$ cat src/rtl/up_state_mgr_pkg.sv
// rtl/up_state_mgr_pkg.sv - state encoding and boot port widths for the state manager
package up_state_mgr_pkg;

  typedef enum logic [1:0] {
    BOOT    = 2'd0,
    RUN     = 2'd1,
    PAUSING = 2'd2,
    PAUSED  = 2'd3
  } sm_state_t;

  localparam int ADDR_W = 16;
  localparam int DATA_W = 16;
  localparam int BYTE_W = 8;
  localparam int CNT_W  = ADDR_W - 1;

endpackage

$ cat src/rtl/up_state_mgr_if.sv
// rtl/up_state_mgr_if.sv - boot stream, boot write port and core handshake bundle
interface up_state_mgr_if;
  import up_state_mgr_pkg::*;

  logic [BYTE_W-1:0] i_bootData;
  logic              i_bootValid;
  logic              o_bootReady;
  logic [ADDR_W-1:0] o_bootMemAddr;
  logic [DATA_W-1:0] o_bootMemData;
  logic              o_bootMemWr;
  logic              o_smIsBooted;
  logic              o_smStartPause;
  logic              i_smNowPaused;
  logic              i_coreHlt;
  logic              i_dbgToggle;
  logic [1:0]        o_state;

  modport master (
    input  i_bootData, i_bootValid, i_smNowPaused, i_coreHlt, i_dbgToggle,
    output o_bootReady, o_bootMemAddr, o_bootMemData, o_bootMemWr,
           o_smIsBooted, o_smStartPause, o_state
  );

  modport slave (
    output i_bootData, i_bootValid, i_smNowPaused, i_coreHlt, i_dbgToggle,
    input  o_bootReady, o_bootMemAddr, o_bootMemData, o_bootMemWr,
           o_smIsBooted, o_smStartPause, o_state
  );

endinterface

$ cat src/rtl/up_state_mgr_boot_loader.sv
// rtl/up_state_mgr_boot_loader.sv - byte stream to 16-bit word writes for the boot image
module up_state_mgr_boot_loader
  import up_state_mgr_pkg::*;
#(
  parameter int BOOT_WORDS = 32768
) (
  input  logic              clk,
  input  logic              rstn,
  input  logic              en,
  input  logic [BYTE_W-1:0] byte_data,
  input  logic              byte_valid,
  output logic              byte_ready,
  output logic [ADDR_W-1:0] mem_addr,
  output logic [DATA_W-1:0] mem_data,
  output logic              mem_wr,
  output logic              done
);

  localparam logic [CNT_W-1:0] LAST_WORD = CNT_W'(BOOT_WORDS - 1);

  logic [CNT_W-1:0]  word_cnt;
  logic [BYTE_W-1:0] hi_byte;
  logic              phase;
  logic              load_done;
  logic              accept;

  assign byte_ready = en & ~load_done;
  assign accept     = byte_valid & byte_ready;
  // load_done is set on the same edge that raises the final write pulse
  assign done       = load_done & mem_wr;

  always_ff @(posedge clk) begin
    if (!rstn) begin
      word_cnt  <= '0;
      hi_byte   <= '0;
      phase     <= 1'b0;
      load_done <= 1'b0;
      mem_wr    <= 1'b0;
      mem_addr  <= '0;
      mem_data  <= '0;
    end else begin
      mem_wr <= 1'b0;
      if (accept) begin
        if (!phase) begin
          hi_byte <= byte_data;
          phase   <= 1'b1;
        end else begin
          phase    <= 1'b0;
          mem_wr   <= 1'b1;
          mem_data <= {hi_byte, byte_data};
          mem_addr <= {1'b0, word_cnt};
          // saturate on the last word so the address never wraps
          if (word_cnt == LAST_WORD) begin
            load_done <= 1'b1;
          end else begin
            word_cnt <= word_cnt + 1'b1;
          end
        end
      end
    end
  end

endmodule

$ cat src/rtl/up_state_mgr.sv
// rtl/up_state_mgr.sv - boot/pause controller: loads the image, then gates core run/pause
module up_state_mgr
  import up_state_mgr_pkg::*;
#(
  parameter int BOOT_WORDS = 32768
) (
  input  logic          i_clk,
  input  logic          i_rstn,
  up_state_mgr_if.master bus
);

  sm_state_t state;
  logic      toggle_q;
  logic      toggle_edge;
  logic      start_pause;
  logic      booted;
  logic      boot_done;

  assign toggle_edge        = bus.i_dbgToggle & ~toggle_q;
  assign bus.o_state        = state;
  assign bus.o_smStartPause = start_pause;
  assign bus.o_smIsBooted   = booted;

  up_state_mgr_boot_loader #(
    .BOOT_WORDS (BOOT_WORDS)
  ) u_boot_loader (
    .clk        (i_clk),
    .rstn       (i_rstn),
    .en         (state == BOOT),
    .byte_data  (bus.i_bootData),
    .byte_valid (bus.i_bootValid),
    .byte_ready (bus.o_bootReady),
    .mem_addr   (bus.o_bootMemAddr),
    .mem_data   (bus.o_bootMemData),
    .mem_wr     (bus.o_bootMemWr),
    .done       (boot_done)
  );

  always_ff @(posedge i_clk) begin
    if (!i_rstn) begin
      state       <= BOOT;
      start_pause <= 1'b0;
      booted      <= 1'b0;
      toggle_q    <= 1'b0;
    end else begin
      toggle_q <= bus.i_dbgToggle;
      case (state)
        BOOT: begin
          if (boot_done) begin
            state  <= RUN;
            booted <= 1'b1;
          end
        end
        RUN: begin
          if (toggle_edge | bus.i_coreHlt) begin
            state       <= PAUSING;
            start_pause <= 1'b1;
          end
        end
        PAUSING: begin
          if (bus.i_smNowPaused) begin
            state <= PAUSED;
          end
        end
        PAUSED: begin
          // the core stays paused only while the request is held
          if (toggle_edge) begin
            state       <= RUN;
            start_pause <= 1'b0;
          end
        end
        default: begin
          state <= BOOT;
        end
      endcase
    end
  end

endmodule

$ cat src/flat_wrapper.sv
// flat-port wrapper written by rule: the top's interface ports become plain ports
module up_state_mgr_flat import up_state_mgr_pkg::*;
#(
  parameter int BOOT_WORDS = 32768
)
  (i_clk, i_rstn, bus_i_bootData, bus_i_bootValid, bus_i_smNowPaused, bus_i_coreHlt, bus_i_dbgToggle, bus_o_bootReady, bus_o_bootMemAddr, bus_o_bootMemData, bus_o_bootMemWr, bus_o_smIsBooted, bus_o_smStartPause, bus_o_state);
  up_state_mgr_if bus_i ();
  input  logic i_clk;
  input  logic i_rstn;
  input wire logic [$bits(bus_i.i_bootData)-1:0] bus_i_bootData;
  input wire logic [$bits(bus_i.i_bootValid)-1:0] bus_i_bootValid;
  input wire logic [$bits(bus_i.i_smNowPaused)-1:0] bus_i_smNowPaused;
  input wire logic [$bits(bus_i.i_coreHlt)-1:0] bus_i_coreHlt;
  input wire logic [$bits(bus_i.i_dbgToggle)-1:0] bus_i_dbgToggle;
  output wire logic [$bits(bus_i.o_bootReady)-1:0] bus_o_bootReady;
  output wire logic [$bits(bus_i.o_bootMemAddr)-1:0] bus_o_bootMemAddr;
  output wire logic [$bits(bus_i.o_bootMemData)-1:0] bus_o_bootMemData;
  output wire logic [$bits(bus_i.o_bootMemWr)-1:0] bus_o_bootMemWr;
  output wire logic [$bits(bus_i.o_smIsBooted)-1:0] bus_o_smIsBooted;
  output wire logic [$bits(bus_i.o_smStartPause)-1:0] bus_o_smStartPause;
  output wire logic [$bits(bus_i.o_state)-1:0] bus_o_state;
  assign bus_i.i_bootData = bus_i_bootData;
  assign bus_i.i_bootValid = bus_i_bootValid;
  assign bus_i.i_smNowPaused = bus_i_smNowPaused;
  assign bus_i.i_coreHlt = bus_i_coreHlt;
  assign bus_i.i_dbgToggle = bus_i_dbgToggle;
  assign bus_o_bootReady = bus_i.o_bootReady;
  assign bus_o_bootMemAddr = bus_i.o_bootMemAddr;
  assign bus_o_bootMemData = bus_i.o_bootMemData;
  assign bus_o_bootMemWr = bus_i.o_bootMemWr;
  assign bus_o_smIsBooted = bus_i.o_smIsBooted;
  assign bus_o_smStartPause = bus_i.o_smStartPause;
  assign bus_o_state = bus_i.o_state;
  up_state_mgr #(.BOOT_WORDS(BOOT_WORDS)) u_core (.i_clk(i_clk), .i_rstn(i_rstn), .bus(bus_i));
endmodule
$ cat config.mk
export PLATFORM = ihp-sg13g2
export DESIGN_NAME = up_state_mgr_flat
export DESIGN_NICKNAME = d
export VERILOG_FILES = /design/src/rtl/up_state_mgr_pkg.sv /design/src/rtl/up_state_mgr_if.sv /design/src/rtl/up_state_mgr_boot_loader.sv /design/src/rtl/up_state_mgr.sv /design/src/flat_wrapper.sv
export SDC_FILE = /design/constraint.sdc
export NUM_CORES = 1
export LEC_CHECK = 0
export BUFFER_PORTS_ARGS = -buffer_cell sg13g2_buf_2
export CORE_MARGIN = 20
export CORE_UTILIZATION = 39
export CTS_CLUSTER_SIZE = 7
export DETAILED_ROUTE_END_ITERATION = 8
export GPL_ROUTABILITY_DRIVEN = 0
export GPL_TIMING_DRIVEN = 0
export PLACE_DENSITY = 0.59
export SLEW_MARGIN = 0
export SYNTH_ARGS = -nofsm -noshare
export SYNTH_HDL_FRONTEND = slang
export SYNTH_SLANG_ARGS = --single-unit
$ cat constraint.sdc
create_clock -name i_clk -period 1.4 [get_ports i_clk]
set_input_delay 0.28 -clock i_clk [delete_from_list [all_inputs] [get_ports i_clk]]
set_output_delay 0.28 -clock i_clk [all_outputs]
set_load 0.05 [all_outputs]
==> summary.txt <==
GRT
  – Largest net degree at the start of global routing: 17
  – GRT Total Usage: 6.28%
  – First-pass GRT wire length: 16.6 mm
  – Initial antenna violation count: 0
  – Grt ovf: 0
  – Vias in the first global route: 2595

Placed design
  – Post-place setup slack: -0.137 ns
  – Placed instance area: roughly 6000 sq um
  – # placed instances: 422
  – HPWL after detailed placement: about 8.1 mm
  – Port-buffer cells: 49

Yosys
  – Syn Inst Count: 296
  – Number of synthesized register bits: slightly above 60
  – Sequential element share of the synthesized area: 59.0%
  – Syn Std Cell Area: between 5000 and 6000 sq um
  – Post-synthesis area per instance: 17.4 sq um
  – Yosys cell types: 26
  – Ys Warns: 1

Routing
  – Total iterations of the first detailed-routing run: 4
  – 1st-iter DRT viols: 101
  – Metal2 wire length: 5.73 mm
  – DRC Markers: 0
  – Metal4 WL: 128 um
  – Total wire length: roughly 10 mm
  – Metal3 WL: 4.57 mm
  – Routed via count: 2379
  – Vias per cell: 5.24
  – Mean routed wirelength per cell: around 23 um
  – DRT antenna net count: 0

Die
  – Tap cells: 0
  – Ports: 52
  – Die Span Y: 155 um
  – Initial Utilization: 41.0%
  – CORE AREA: between 10000 and 15000 sq um
  – Row cnt: 29
  – Die area: around 24000 sq um
  – DIE WIDTH: 155 um

Status
  – Outcome: finished, violations left
  – Failing checks: fanout limit

STA
  – Setup ws final: approximately 0.091 ns
  – Final TNS setup: 0 ns
  – Final Hold Fails: 0
  – Worst Tran Pin Value: 0.323 ns
  – RSZ-0062 raised after global routing: false
  – Min Hold Slack: 0.100 ns
  – F_max: 764 MHz
  – Pins over their fanout limit: 1
  – Final Max Tran Viols: 0
  – # setup viols final: 0
  – Fin crit period: 1.31 ns
  – Rel. slew slack: 87.1%
  – Final Skew: 0.00466 ns
  – Tcrit/Tclk final: 93.5%

Power and ir drop
  – Gate power share: under 10%
  – Overall power: about 4.1 mW
  – LEAKAGE: between 300 and 400 nW
  – Sw frac: 16.1%
  – Reg power frac: about three fifths
  – Cell Pwr Density: 616 nW/um^2
  – Switch Pwr: 0.663 mW
  – Internal power: 3.46 mW
  – Max VDD drop: 5230 uV
  – Clock power frac: 36.6%

Setup path
  – CP max FO: 8
  – Worst path slowest cell: dfrbpq_2
  – Startpoint class of the critical path: flip-flop
  – CP required: 1.59 ns
  – CP Capture Type: flip-flop
  – Crit path cell chain: or3_1 -> buf_4 -> nor4_2 -> buf_1 -> nand3_1 -> a221oi_1
  – Critical path class: reg -> reg
  – Crit path largest cell delay: between 0.2 and 0.25 ns
  – CP arrival: 1.50 ns

Clocking
  – H-Tree Level Count: 4
  – Cts bufs inserted: 17
  – CTS root buf: buf_4
  – Clock Tree Buf Depth: 2
  – CTS sink count: 62
  – Register clock-pin slew on the reported worst setup and hold paths: ~0.03 ns
  – Post-CTS setup buffers: 0
  – Worst skew pair latency: 0.33 ns
  – CTS tree: built

Final layout
  – Final core occ: 53.2%
  – Antenna diodes: 0
  – Final std cell area, no fill: between 6000 and 7000 sq um
  – Most common cell after layout, fill and taps aside: tiehi
  – Area delta synth->final: 29.9%
  – Final net count: ~460
  – Post-route non-filler standard cell count: 454
  – Layout cell share with drive strength beyond 1: 17.8%
  – Most frequent cells in the layout: tiehi, dfrbpq_1, buf_2

Hold path
  – Worst min-delay path class: in -> reg

Flow run
  – MaxCap Viol Count: 0
layer usage:
layer | vias up | GRT usage [%] | share of wire [%]
Metal4 | 2 | 0.0771 | 1.2
Metal5 | - | 0 | 0.0096
Metal1 | 1291 | - | -
Metal2 | 1062 | 16.0 | 55
Metal3 | 24 | 9.82 | 44
registers in the layout, indices dropped and copies added, names as in the netlist:
signal / cells
u_core.bus.o_smIsBooted: 1
u_core.bus.o_smStartPause: 1
u_core.bus.o_state: 2
u_core.toggle_q: 1
u_core.u_boot_loader.hi_byte: 8
u_core.u_boot_loader.load_done: 1
u_core.u_boot_loader.mem_addr: 15
u_core.u_boot_loader.mem_data: 16
u_core.u_boot_loader.mem_wr: 1
u_core.u_boot_loader.phase: 1
u_core.u_boot_loader.word_cnt: 15
what timing repair did:
| item | CTS | global route |
|---|---|---|
| endpoints found under the setup margin | 7 | 20 |
| hold buffers | 0 | 0 |
| resized for setup | 2 | 11 |
final cells by class:
cell class	instances	area [sq um]
repair buffers	65	588
inverters	10	54.4
flip-flops and latches	62	3040
tie cells	63	457
multi-input cells	203	1910
plain buffers	19	145
clock buffers	30	486
fillers	712	5890
clock inverters	2	10.9
cells by family (layout without fill, tap and decap cells):
logic type,count (synthesis),in the layout,share of synthesized area [%]
simple gates,122,122,20.1
compound gates,68,68,12.3
flops,62,62,59.0
buf+inv,29,126,3.87
mux,12,12,4.23
other cells,2,63,0.282
xor+xnor,1,1,0.282
critical path, delay by kind of cell, from the launching register on:
kind | cells | cell delay, ns
simple gates | 3 | 0.46
buf+inv | 2 | 0.31
flops | 1 | 0.22
compound gates | 1 | 0.18
power groups by stage:
stage	logic, mW	registers (mW)	clock network [mW]
final	0.170	2.45	1.51
after global routing	0.189	2.44	1.63
after CTS	0.166	2.44	1.54
after detailed placement	0.165	2.47	0
after global placement	0.155	2.47	0
after floorplan	0.0885	2.49	0
synthesized netlist by cell type:
| library cell | instances | area, sq um |
|---|---|---|
| a221oi_1 | 3 | 43.5 |
| nand3b_1 | 1 | 12.7 |
| or3_1 | 3 | 38.1 |
| nor2b_2 | 1 | 12.7 |
| buf_1 | 18 | 131 |
| nand3_1 | 5 | 45.4 |
| tiehi | 1 | 7.26 |
| and4_1 | 1 | 14.5 |
| tielo | 1 | 7.26 |
| nor4_2 | 1 | 21.8 |
| o21ai_1 | 23 | 209 |
| nand4_1 | 4 | 43.5 |
| xor2_1 | 1 | 14.5 |
| nor3_1 | 15 | 136 |
| mux2_1 | 12 | 218 |
| buf_4 | 1 | 14.5 |
| nand2_1 | 52 | 377 |
| inv_1 | 10 | 54.4 |
| and2_1 | 12 | 109 |
| nor2b_1 | 4 | 36.3 |
| nor2_1 | 17 | 123 |
| or4_1 | 1 | 14.5 |
| nor4_1 | 2 | 21.8 |
| or2_1 | 3 | 27.2 |
| dfrbpq_1 | 62 | 3040 |
| a21oi_1 | 42 | 381 |
path summary, 6_finish.rpt:
check | from | slack, ns | cells after the start | end
hold / removal | bus_i_dbgToggle | 0.10 | 2 | u_core.toggle_q$_SDFF_PN0_
setup reg to reg | u_core.bus.o_state[1]$_SDFFE_PN0P_ | 0.09 | 6 | u_core.u_boot_loader.word_cnt[11]$_SDFFE_PN0P_
setup / recovery | u_core.bus.o_state[1]$_SDFFE_PN0P_ | 0.09 | 6 | u_core.u_boot_loader.word_cnt[11]$_SDFFE_PN0P_
hold reg to reg | u_core.u_boot_loader.mem_addr[6]$_SDFFE_PN0P_ | 0.29 | 2 | u_core.u_boot_loader.mem_addr[6]$_SDFFE_PN0P_
No activity file was read; power rests on OpenSTA's default activity.
